`src/rtl/r88_int_sequencer_pkg.sv`:
```
// Shared definitions for the Rocket88 interrupt sequencer: state encoding,
// default vector addresses and flag-byte helpers.
package r88_int_sequencer_pkg;

   typedef enum logic [3:0] {
      RST_LO,
      RST_HI,
      IDLE,
      PUSH_PCH,
      PUSH_PCL,
      PUSH_FLG,
      VEC_LO,
      VEC_HI,
      LOAD_PC
   } seq_state_e;

   localparam logic [15:0] RESET_VEC_DEF = 16'hFFFC;
   localparam logic [15:0] NMI_VEC_DEF   = 16'hFFFA;
   localparam logic [15:0] IRQ_VEC_DEF   = 16'hFFFE;
   localparam int          FLAG_BRK      = 4;

   // Break bit distinguishes BRK from hardware entry in the stacked flags.
   function automatic logic [7:0] push_flags(input logic [7:0] flags, input logic brk);
      logic [7:0] res;
      res           = flags;
      res[FLAG_BRK] = brk;
      return res;
   endfunction

endpackage

```
`src/rtl/r88_int_sequencer_nmi_edge.sv`:
```
// NMI rising-edge detector: registers the request, flags a 0->1 transition
// as pending and holds it until the sequencer selects NMI service.
module r88_nmi_edge (
   input  logic sysClock_i,
   input  logic resetReq_i,
   input  logic nmiReq_i,
   input  logic nmiClr_i,
   output logic nmiPend_o
);

   logic nmiReq_q;
   logic nmiPrev_q;
   logic nmiPend_q;

   always_ff @(posedge sysClock_i) begin
      if (resetReq_i) begin
         nmiReq_q  <= 1'b0;
         nmiPrev_q <= 1'b0;
         nmiPend_q <= 1'b0;
      end else begin
         nmiReq_q  <= nmiReq_i;
         nmiPrev_q <= nmiReq_q;
         // A fresh edge wins over a same-cycle clear so it is never lost.
         if (nmiReq_q && !nmiPrev_q) begin
            nmiPend_q <= 1'b1;
         end else if (nmiClr_i) begin
            nmiPend_q <= 1'b0;
         end
      end
   end

   assign nmiPend_o = nmiPend_q;

endmodule

```
`src/rtl/r88_int_sequencer.sv`:
```
// Rocket88 reset/NMI/BRK/IRQ entry sequencer: fetches the reset vector, and at
// instruction boundaries pushes PC and flags, fetches a vector and loads the PC.
module r88_int_sequencer
   import r88_int_sequencer_pkg::*;
#(
   parameter logic [15:0] RESET_VEC = RESET_VEC_DEF,
   parameter logic [15:0] NMI_VEC   = NMI_VEC_DEF,
   parameter logic [15:0] IRQ_VEC   = IRQ_VEC_DEF
) (
   input  logic        sysClock,
   input  logic        resetReq,
   input  logic        nmiReq,
   input  logic        irq,
   input  logic        irqEn,
   input  logic        brkReq,
   input  logic        instrBoundary,
   input  logic [15:0] pcIn,
   input  logic [7:0]  flagsIn,
   input  logic [15:0] spAddr,
   input  logic [7:0]  memDataIn,
   input  logic        memAck,
   output logic        seqActive,
   output logic        memRead,
   output logic        memWrite,
   output logic [15:0] memAddr,
   output logic [7:0]  memDataOut,
   output logic        spDec,
   output logic        pcLoad,
   output logic [15:0] pcOut,
   output logic        irqDisable
);

   seq_state_e  state_q;
   logic        seqActive_q;
   logic        memRead_q;
   logic        memWrite_q;
   logic [15:0] memAddr_q;
   logic [7:0]  memDataOut_q;
   logic        spDec_q;
   logic        pcLoad_q;
   logic [15:0] pcOut_q;
   logic        irqDisable_q;

   logic [15:0] vec_q;
   logic [15:0] pc_q;
   logic [7:0]  flags_q;
   logic [7:0]  lo_q;

   logic        nmiPend;
   logic        atBoundary;
   logic        nmiTake;
   logic        brkTake;
   logic        irqTake;
   logic        accDone;
   logic [15:0] vec_d;
   logic [7:0]  flags_d;
   logic [15:0] pushAddr_d;

   r88_nmi_edge u_nmi_edge (
      .sysClock_i (sysClock),
      .resetReq_i (resetReq),
      .nmiReq_i   (nmiReq),
      .nmiClr_i   (nmiTake),
      .nmiPend_o  (nmiPend)
   );

   always_comb begin
      atBoundary = (state_q == IDLE) && instrBoundary;
      nmiTake    = atBoundary && nmiPend;
      brkTake    = atBoundary && !nmiPend && brkReq;
      irqTake    = atBoundary && !nmiPend && !brkReq && irq && irqEn;
      vec_d      = nmiTake ? NMI_VEC : IRQ_VEC;
      flags_d    = push_flags(flagsIn, brkTake);
      accDone    = (memRead_q || memWrite_q) && memAck;
      // Next push issues on the ack edge: the decoder has not yet applied the
      // decrement for the push just accepted, nor one still pulsing on spDec.
      pushAddr_d = spAddr - 16'd1 - {15'd0, spDec_q};
   end

   always_ff @(posedge sysClock) begin
      if (resetReq) begin
         state_q      <= RST_LO;
         seqActive_q  <= 1'b1;
         memRead_q    <= 1'b0;
         memWrite_q   <= 1'b0;
         memAddr_q    <= 16'h0000;
         memDataOut_q <= 8'h00;
         spDec_q      <= 1'b0;
         pcLoad_q     <= 1'b0;
         pcOut_q      <= 16'h0000;
         irqDisable_q <= 1'b0;
      end else begin
         spDec_q      <= 1'b0;
         pcLoad_q     <= 1'b0;
         irqDisable_q <= 1'b0;
         unique case (state_q)
            RST_LO: begin
               if (!memRead_q) begin
                  memRead_q <= 1'b1;
                  memAddr_q <= RESET_VEC;
               end else if (memAck) begin
                  lo_q      <= memDataIn;
                  memAddr_q <= RESET_VEC + 16'd1;
                  state_q   <= RST_HI;
               end
            end
            RST_HI, VEC_HI: begin
               if (accDone) begin
                  memRead_q    <= 1'b0;
                  pcOut_q      <= {memDataIn, lo_q};
                  pcLoad_q     <= 1'b1;
                  irqDisable_q <= 1'b1;
                  state_q      <= LOAD_PC;
               end
            end
            IDLE: begin
               if (nmiTake || brkTake || irqTake) begin
                  seqActive_q  <= 1'b1;
                  vec_q        <= vec_d;
                  pc_q         <= pcIn;
                  flags_q      <= flags_d;
                  memWrite_q   <= 1'b1;
                  memAddr_q    <= spAddr;
                  memDataOut_q <= pcIn[15:8];
                  state_q      <= PUSH_PCH;
               end
            end
            PUSH_PCH: begin
               if (accDone) begin
                  spDec_q      <= 1'b1;
                  memAddr_q    <= pushAddr_d;
                  memDataOut_q <= pc_q[7:0];
                  state_q      <= PUSH_PCL;
               end
            end
            PUSH_PCL: begin
               if (accDone) begin
                  spDec_q      <= 1'b1;
                  memAddr_q    <= pushAddr_d;
                  memDataOut_q <= flags_q;
                  state_q      <= PUSH_FLG;
               end
            end
            PUSH_FLG: begin
               if (accDone) begin
                  spDec_q    <= 1'b1;
                  memWrite_q <= 1'b0;
                  memRead_q  <= 1'b1;
                  memAddr_q  <= vec_q;
                  state_q    <= VEC_LO;
               end
            end
            VEC_LO: begin
               if (accDone) begin
                  lo_q      <= memDataIn;
                  memAddr_q <= vec_q + 16'd1;
                  state_q   <= VEC_HI;
               end
            end
            LOAD_PC: begin
               seqActive_q <= 1'b0;
               state_q     <= IDLE;
            end
            default: begin
               state_q <= RST_LO;
            end
         endcase
      end
   end

   assign seqActive  = seqActive_q;
   assign memRead    = memRead_q;
   assign memWrite   = memWrite_q;
   assign memAddr    = memAddr_q;
   assign memDataOut = memDataOut_q;
   assign spDec      = spDec_q;
   assign pcLoad     = pcLoad_q;
   assign pcOut      = pcOut_q;
   assign irqDisable = irqDisable_q;

endmodule

```
`config.mk`:
```
export PLATFORM = ihp-sg13g2
export DESIGN_NAME = r88_int_sequencer
export DESIGN_NICKNAME = d
export VERILOG_FILES = /design/src/rtl/r88_int_sequencer_pkg.sv /design/src/rtl/r88_int_sequencer_nmi_edge.sv /design/src/rtl/r88_int_sequencer.sv
export SDC_FILE = /design/constraint.sdc
export NUM_CORES = 1
export LEC_CHECK = 0
export ABC_AREA = 1
export BUFFER_PORTS_ARGS = -buffer_cell sg13g2_buf_1
export CORE_MARGIN = 20
export CORE_UTILIZATION = 49
export DETAILED_ROUTE_END_ITERATION = 6
export PLACE_DENSITY = 0.79
export SYNTH_ARGS = -nofsm -noshare
export SYNTH_HDL_FRONTEND = slang
export SYNTH_HIERARCHICAL = 1
export SYNTH_SLANG_ARGS = --single-unit
```
`constraint.sdc`:
```
create_clock -name sysClock -period 1.2 [get_ports sysClock]
set_clock_uncertainty 0.1 [all_clocks]
set_input_delay 0.12 -clock sysClock [delete_from_list [all_inputs] [get_ports sysClock]]
set_output_delay 0.12 -clock sysClock [all_outputs]
set_load 0.01 [all_outputs]
```
==> results.tsv, run 1 <==
metric	value	unit
outcome	complete, but fails checks	
failing checks	max-fanout violations, negative setup slack	
tap cells	0	
cells after synthesis	412	
sinks on the clock net	77	
Fmax	710	MHz
P_leak	261	nW
Final Cycle Share	117	%
proportion of synthesized area in mux cells	4.01	%
Area growth syn-to-layout	57.5	%
hold_ws	20.1	ps
kind of critical path	reg -> reg	
max_cap viols	0	
Mapped Area	0.00678	mm²
routability cong.	0.525	
Top Ports	102	
number of antenna violations at the first check in global routing	0	
Psw	0.00251	W
maximum clock path buffer count	2	
Clk Tree Root Cell	buf_4	
Crit. End Element	flip-flop	
Seq/Total Area, Yosys	55.6	%
VDD IR max	10900	µV
critical path arrival	1490	ps
depth of the CTS H-tree	4	
Mapped Avg Cell Area	16.5	µm²
Flop pwr share	50.8	%
Setup TNS Final	-10500	ps
xor/xnor share of the synthesized area	0.642	%
Yosys Warn Count	4	
Hold WC Path Type	in -> reg	
Clk pwr share	19.1	%
largest family of logic cells by synthesized area	simple AND/OR/NAND/NOR gates	
grt ovf	0	
I/O Buffers	100	
via count	4070	
pin count of the biggest net entering global routing	17	
Synth area leader	dfrbpq_1	
post-synthesis simple-gate area fraction	17.0	%
Seq cells post-synth	77	
combinational power share	30.1	%
# DRC	0	
P_int	0.00712	W
number of diodes	0	
vias in the first global route	4021	
Max-slew headroom	89.4	%
Slew Limit Fails	0	
Worst-Margin Slew	266	ps
Pre-Repair DR Iteration Count	4	
Die W	158	µm
final WL	17600	µm
Crit Path Max Fanout	8	
count of final setup violators	71	
post-route minimum period	1410	ps
vias per inst	5.27	
power per cell area	901	mW/mm²
row cnt	30	
Fillers	476	
nets	815	
Synth cell types	31	
Die Y	158	µm
Clk Latency, worst-skew pair	340	ps
fin util	80.4	%
DIE AREA	0.0248	mm²
post-synth top area share	55.6	%
Core Box Area	0.0133	mm²
ratio of cells with drive above 1 in the final layout	18.3	%
routed length per instance	22.8	µm
RSZ-0062 raised after global routing	true	
CP Data Required Time	1280	ps
clock tree from TritonCTS	built	
synth top area cells	dfrbpq_1, a21oi_1, o21ai_1, nand2_1, mux2_1	
Fin. Hold Viols	0	
CTS Buf Count	17	
worst setup margin	-208	ps
Worst setup SP type	flip-flop	
max-fanout violation count	1	
Final HPWL DP	12200	µm
Initial Util	51.1	%
DRT iter0 DRCs	222	
Sw Share	26.0	%
clock edge transition at the registers on the reported setup and hold paths	30	ps
total track usage	9.49	%
first-pass GRT wire length	26200	µm
Compound-Gate Fraction of Synth Area	15.8	%
Detail Route Antenna Nets	0	
-- flip-flops by register name (all words and copies together) (netlist names), 4 cells and up --
name,count
pc_q,8
memAddr,16
memDataOut,8
flags_q,8
pcOut,16
state_q,4
lo_q,8
-- through the flow --
stage | std cells | worst slack, ps | total power (W) | area, µm²
after global placement | 669 | -156 | 0.00710 | 8850
after floorplan | 487 | -90.5 | 0.00619 | 7470
after detailed placement | 669 | -181 | 0.00723 | 8850
after global routing | 772 | -290 | 0.0101 | 10700
final | 772 | -208 | 0.00962 | 10700
after CTS | 763 | -148 | 0.00937 | 10400
-- layer usage --
layer / global-route usage, % / vias up / wire length (µm)
Metal1: - / 2075 / -
Metal2: 25.9 / 1802 / 9690
Metal3: 12.9 / 191 / 6520
Metal4: 0.822 / 2 / 1360
Metal5: 0 / - / 1
-- cell usage in the layout, fill, tap and decap left out --
cell type	n
nand2_1	34
buf_2	20
a221oi_1	3
o21ai_1	49
nor2_1	18
a22oi_1	9
inv_1	44
nand4_1	3
nor4_2	1
nor2b_2	3
nor2_2	19
nand2_2	11
buf_1	193
dfrbpq_1	72
nor4_1	2
a21oi_2	21
buf_4	9
nand2b_2	1
dfrbpq_2	5
nand3_1	9
nor3_2	7
inv_4	2
buf_8	31
tiehi	77
mux2_1	15
xnor2_1	3
and3_1	3
nor3_1	7
a21o_1	1
nand3b_1	2
nand2b_1	3
nor2b_1	10
a21oi_1	31
inv_2	9
buf_16	2
dlygate4sd3_1	43
-- power groups by stage --
| stage | Sequential [W] | Combinational, W | Clock (W) |
|---|---|---|---|
| 6_report | 0.00489 | 0.00289 | 0.00184 |
| 3_5_place_dp | 0.00492 | 0.00231 | 0 |
| 5_1_grt | 0.00495 | 0.00314 | 0.00199 |
| 4_1_cts | 0.00488 | 0.00260 | 0.00189 |
| 2_1_floorplan | 0.00492 | 0.00127 | 0 |
| 3_3_place_gp | 0.00488 | 0.00222 | 0 |
-- worst max-delay path: stages, from the launching register on --
cell and delay [ps]:
dfrbpq_2 200, inv_2 40, nand2_2 80, inv_2 50, nand3_1 100, buf_4 110, buf_2 80, o21ai_1 90
nand3b_1 140, buf_4 140, o21ai_1 140
-- worst paths after layout --
kind                          endpoint           startpoint  slack, ps  depth (start not counted)
setup reg to reg               lo_q[2]           state_q[3]       -210                         10
hold reg to reg   u_nmi_edge/nmiPrev_q  u_nmi_edge/nmiReq_q        180                          1
hold / removal                   spDec             resetReq         20                          3
setup / recovery               lo_q[2]           state_q[3]       -210                         10
-- cells in the mapped netlist, drive strengths merged --
master and instances:
a21o 1, a21oi 52, a221oi 3, a22oi 9
and3 3, buf 16, dfrbpq 77, inv 52
mux2 15, nand2 45, nand2b 4, nand3 9
nand3b 2, nand4 3, nor2 37, nor2b 13
nor3 14, nor4 3, o21ai 49, tiehi 2
xnor2 3
-- cell type report --
cell class | count | area [µm²] | share of cell area [%]
Sequential cell | 77 | 3780 | 35.4
Multi-Input combinational cell | 265 | 2770 | 26.0
Timing Repair Buffer | 269 | 2760 | 25.8
Tie cell | 77 | 559 | 5.23
Clock buffer | 29 | 479 | 4.49
Inverter | 52 | 310 | 2.91
Clock inverter | 3 | 16.3 | 0.153
-- cells by family after synthesis --
kind of cell           Yosys count
AO/OA/AOI/OAI                  114
other                            2
multiplexers                    15
flip-flops                      77
XOR/XNOR                         3
AND/OR/NAND/NOR                133
buffers and inverters           68
-- timing repair --
| action | in CTS | in global routing |
|---|---|---|
| pin swaps | 16 | 11 |
| setup endpoints to repair | 68 | 73 |
| setup buffers | 21 | 10 |
| gates resized for setup | 36 | 37 |
| hold buffers | 42 | 1 |
| hold endpoints to repair | 50 | 1 |
No activity file was read; power rests on OpenSTA's default activity.
==> inputs of run 2 (changes only) <==
--- a/config.mk
+++ b/config.mk
@@ -10,7 +10,9 @@
 export CORE_MARGIN = 20
 export CORE_UTILIZATION = 49
 export DETAILED_ROUTE_END_ITERATION = 6
+export MAX_ROUTING_LAYER = Metal4
 export PLACE_DENSITY = 0.79
+export SLEW_MARGIN = 20
 export SYNTH_ARGS = -nofsm -noshare
 export SYNTH_HDL_FRONTEND = slang
 export SYNTH_HIERARCHICAL = 1
==> results.tsv, run 2 (synthesized netlist as in run 1, its figures left out) <==
metric	value	unit
outcome	complete, but fails checks	
failing checks	max-fanout violations, negative setup slack	
first-pass GRT wire length	26300	µm
Worst-Margin Slew	259	ps
CP Data Required Time	1290	ps
clock tree from TritonCTS	built	
critical path arrival	1490	ps
depth of the CTS H-tree	4	
Storage cell area	0.00378	mm²
grt ovf	0	
sinks on the clock net	77	
most common cell after layout, fill and taps aside	buf_1	
Initial Util	51.1	%
Detail Route Antenna Nets	0	
nets	814	
P_leak	262	nW
RSZ-0062 raised after global routing	true	
Die Y	158	µm
routed length per instance	22.8	µm
VDD IR max	11000	µV
tap cells	0	
via count	4072	
Fmax	711	MHz
I/O Buffers	100	
commonest cells after routing, fill and taps aside	buf_1, tiehi, dfrbpq_1	
wl on Metal2	9760	µm
max-fanout violation count	1	
ratio of cells with drive above 1 in the final layout	18.3	%
max_cap viols	0	
final WL	17600	µm
row cnt	30	
number of antenna violations at the first check in global routing	0	
Crit Path Max Fanout	8	
FF-to-FF setup slack	-210	ps
routability cong.	0.651	
Metal4 routed WL	1280	µm
Fin. Hold Viols	0	
kind of critical path	reg -> reg	
# DRC	0	
DIE AREA	0.0248	mm²
number of diodes	0	
Area growth syn-to-layout	57.2	%
Hold WC Path Type	in -> reg	
Final HPWL DP	12200	µm
power per cell area	903	mW/mm²
hold_ws	13.8	ps
maximum clock path buffer count	2	
area of the multi-input gates	0.00277	mm²
Top Ports	102	
pin count of the biggest net entering global routing	17	
slowest cell delay on critical path	200	ps
CP cell instances	inv_2 -> nand2_2 -> inv_2 -> nand3_1 -> buf_4 -> buf_2 -> o21ai_1 -> nand3b_1 -> buf_4 -> o21ai_1	
CTS Buf Count	17	
Clk Tree Root Cell	buf_4	
routed wl Metal3	6540	µm
Fillers	476	
total track usage	13.1	%
Clk Latency, worst-skew pair	340	ps
DRT iter0 DRCs	230	
vias in the first global route	4056	
vias per inst	5.28	
Crit. End Element	flip-flop	
Final Cycle Share	117	%
Pre-Repair DR Iteration Count	4	
Max-slew headroom	89.7	%
Die W	158	µm
Core Box Area	0.0133	mm²
placed cells	669	
worst setup margin	-206	ps
clock edge transition at the registers on the reported setup and hold paths	40	ps
post-route minimum period	1410	ps
Worst setup SP type	flip-flop	
count of final setup violators	71	
CP max stage cell	dfrbpq_2	
non-filler instance count after layout	771	
Slew Limit Fails	0	
run 2: cell count changes in the layout (fill, tap and decap cells not counted), sizes merged:
| cell | before | now |
|---|---|---|
| dlygate4sd3 | 43 | 42 |
run 2: what timing repair did:
item / 4_1_cts / 5_1_grt
endpoints found under the hold margin: 50 / 0
setup buffers: 21 / 10
setup endpoints to repair: 68 / 73
resized for setup: 36 / 37
hold buffers: 42 / 0
pin swaps: 16 / 11
run 2: worst max-delay path, delay by kind of cell, from the launching register on:
| kind | cells | cell delay (ps) |
|---|---|---|
| compound gates | 2 | 230 |
| flops | 1 | 200 |
| simple gates | 3 | 320 |
| buf+inv | 5 | 420 |
run 2: routing by layer:
| metal | global-route usage [%] | vias to the layer above | share of wire [%] |
|---|---|---|---|
| Metal4 | 0.822 | 0 | 7.3 |
| Metal3 | 12.8 | 195 | 37 |
| Metal1 | - | 2072 | - |
| Metal5 | - | - | 0 |
| Metal2 | 25.8 | 1805 | 56 |
run 2: power breakdown:
part | total, W | switching (W) | internal, W
Sequential | 0.00489 | 0.000300 | 0.00459
Combinational | 0.00290 | 0.00149 | 0.00140
Clock | 0.00185 | 0.000722 | 0.00112
Total | 0.00963 | 0.00252 | 0.00711
run 2: layout make-up:
type	count	area share, %
clock buffer	29	4.49
clock inverter	3	0.153
inverter	52	2.91
multi-input combinational	265	26.0
sequential	77	35.5
tie	77	5.24
timing repair buffer	268	25.7
run 2: worst paths after layout:
path | depth (start not counted) | end | start
max | 10 | lo_q[2] | state_q[3]
min | 3 | vec_q[2] | instrBoundary
max reg2reg | 10 | lo_q[2] | state_q[3]
min reg2reg | 1 | u_nmi_edge/nmiPrev_q | u_nmi_edge/nmiReq_q
run 2: through the flow:
step           total power, W  worst slack (ps)  setup TNS (ps)  cell area [µm²]  util (%)
2_1_floorplan         0.00619             -90.5           -1220             7470         -
3_3_place_gp          0.00710              -156           -3310             8850      66.7
3_5_place_dp          0.00723              -181           -5290             8850      66.7
4_1_cts               0.00937              -148           -5180            10400      78.4
5_1_grt                0.0101              -292          -16110            10700      80.3
6_report              0.00963              -206          -10780            10700      80.3
==> inputs of run 3 (changes only) <==
--- a/config.mk
+++ b/config.mk
@@ -6,12 +6,12 @@
 export NUM_CORES = 1
 export LEC_CHECK = 0
 export ABC_AREA = 1
-export BUFFER_PORTS_ARGS = -buffer_cell sg13g2_buf_1
 export CORE_MARGIN = 20
-export CORE_UTILIZATION = 49
+export CORE_UTILIZATION = 55
 export DETAILED_ROUTE_END_ITERATION = 6
+export DONT_BUFFER_PORTS = 1
 export MAX_ROUTING_LAYER = Metal4
-export PLACE_DENSITY = 0.79
+export PLACE_DENSITY = 0.77
 export SLEW_MARGIN = 20
 export SYNTH_ARGS = -nofsm -noshare
 export SYNTH_HDL_FRONTEND = slang
==> results.tsv, run 3 (synthesized netlist as in run 1, its figures left out) <==
metric	value	unit
VDD IR max	25100	µV
Crit Path Max Fanout	3	
hold_ws	31.2	ps
Min-Delay Startpoint	spAddr[0]	
routed length per instance	28.3	µm
kind of critical path	reg -> reg	
Flop pwr share	52.0	%
P_int	0.00714	W
non-filler instance count after layout	685	
Core Box Area	0.0117	mm²
placed cells	552	
area of the multi-input gates	0.00279	mm²
Top Ports	102	
Crit. End Element	flip-flop	
routed wl Metal3	6850	µm
Die W	151	µm
row cnt	28	
r2r endpoint	memAddr[14]	
wl on Metal2	10200	µm
I/O Buffers	0	
Clk pwr share	19.0	%
CP Data Required Time	1320	ps
clock tree from TritonCTS	built	
failing checks	max-fanout violations, negative setup slack	
Pre-Repair DR Iteration Count	5	
Min-Delay Path Depth	4	
nets	729	
clock edge transition at the registers on the reported setup and hold paths	40	ps
RR Startpoint	spDec	
depth of the CTS H-tree	4	
DIE AREA	0.0228	mm²
number of diodes	0	
maximum clock path buffer count	2	
via count	3981	
CTS Buf Count	17	
reg2reg path depth	11	
outcome	complete, but fails checks	
fin util	87.1	%
P_leak	194	nW
final instance area	0.0102	mm²
Final HPWL DP	11200	µm
Slew Limit Fails	0	
critical path arrival	1550	ps
most common cell after layout, fill and taps aside	buf_1	
Worst-Margin Slew	264	ps
tap cells	0	
Detail Route Antenna Nets	0	
grt ovf	0	
final WL	19400	µm
Worst setup SP type	flip-flop	
Psw	0.00256	W
vias per inst	5.81	
Hold Path Sink	memAddr[0]	
Fin. Hold Viols	0	
routability cong.	0.665	
combinational power share	29.1	%
ratio of cells with drive above 1 in the final layout	20.6	%
Hold WC Path Type	in -> reg	
commonest cells after routing, fill and taps aside	buf_1, tiehi, dfrbpq_1	
Fmax	699	MHz
Die Y	151	µm
vias in the first global route	3756	
Placed Area	0.00798	mm²
max-fanout violation count	1	
Clk Latency, worst-skew pair	330	ps
total track usage	15.1	%
Area growth syn-to-layout	50.1	%
sinks on the clock net	77	
RSZ-0062 raised after global routing	true	
Final Cycle Share	119	%
Storage cell area	0.00378	mm²
max_cap viols	0	
Max-slew headroom	89.5	%
power after layout	0.00969	W
DRT iter0 DRCs	375	
Fillers	349	
worst setup margin	-230	ps
number of antenna violations at the first check in global routing	0	
Sw Share	26.4	%
Clk Tree Root Cell	buf_4	
Initial Util	58.0	%
FF-to-FF setup slack	-230	ps
# DRC	0	
power per cell area	952	mW/mm²
count of final setup violators	63	
post-route minimum period	1430	ps
first-pass GRT wire length	26700	µm
Metal4 routed WL	2340	µm
pin count of the biggest net entering global routing	18	
==> run 3: worst max path at each step <==
stage / startpoint / endpoint / depth (start not counted)
6_report: spDec / memAddr[14] / 11
5_1_grt: spDec / memAddr[14] / 11
4_1_cts: spDec / memAddr[8] / 10
3_5_place_dp: state_q[1] / memAddr[1] / 11
3_3_place_gp: state_q[1] / memAddr[11] / 11
2_1_floorplan: state_q[0] / memAddr[4] / 12
==> run 3: final cells by class <==
| type | instances | share of cell area, % |
|---|---|---|
| sequential | 77 | 37.1 |
| multi-input combinational | 265 | 27.4 |
| timing repair buffer | 183 | 22.0 |
| tie | 77 | 5.49 |
| clock buffer | 28 | 4.63 |
| inverter | 52 | 3.19 |
| clock inverter | 3 | 0.160 |
==> run 3: what timing repair did <==
item                                    in CTS  in global routing
endpoints found under the setup margin      62                 71
gates cloned                                 0                  0
pin swaps                                   25                 25
gates resized for setup                     46                 28
setup buffers                               38                 14
hold buffers                                56                  1
hold endpoints to repair                    67                  1
==> run 3: worst max-delay path: stages, from the launching register on <==
cell and delay [ps]:
dfrbpq_2 190, inv_2 40, nand2_2 30, nand4_1 150, buf_1 140, nor4_2 210, nand4_1 130, buf_2 120
nand2_1 60, nand2_2 60, nor2b_2 60, nor2b_1 30
==> run 3: power by group through the flow <==
stage	sequential, W	clock (W)	combinational, W
2_1_floorplan	0.00492	0	0.00127
5_1_grt	0.00511	0.00196	0.00301
3_5_place_dp	0.00507	0	0.00186
3_3_place_gp	0.00504	0	0.00179
4_1_cts	0.00504	0.00186	0.00246
6_report	0.00504	0.00184	0.00282
==> run 3: metrics by stage <==
stage | setup TNS (ps) | worst slack [ps]
floorplan | -1220 | -90.5
global placement | -2610 | -128
detailed placement | -4300 | -162
CTS | -2610 | -100
global route | -12710 | -329
finish | -6950 | -230
==> run 3: routing by layer <==
layer | up-vias | part of all wire (%) | GRT usage (%)
Metal5 | - | 0 | -
Metal4 | 0 | 12 | 1.79
Metal3 | 280 | 35 | 13.8
Metal2 | 1806 | 53 | 30.1
Metal1 | 1895 | - | -
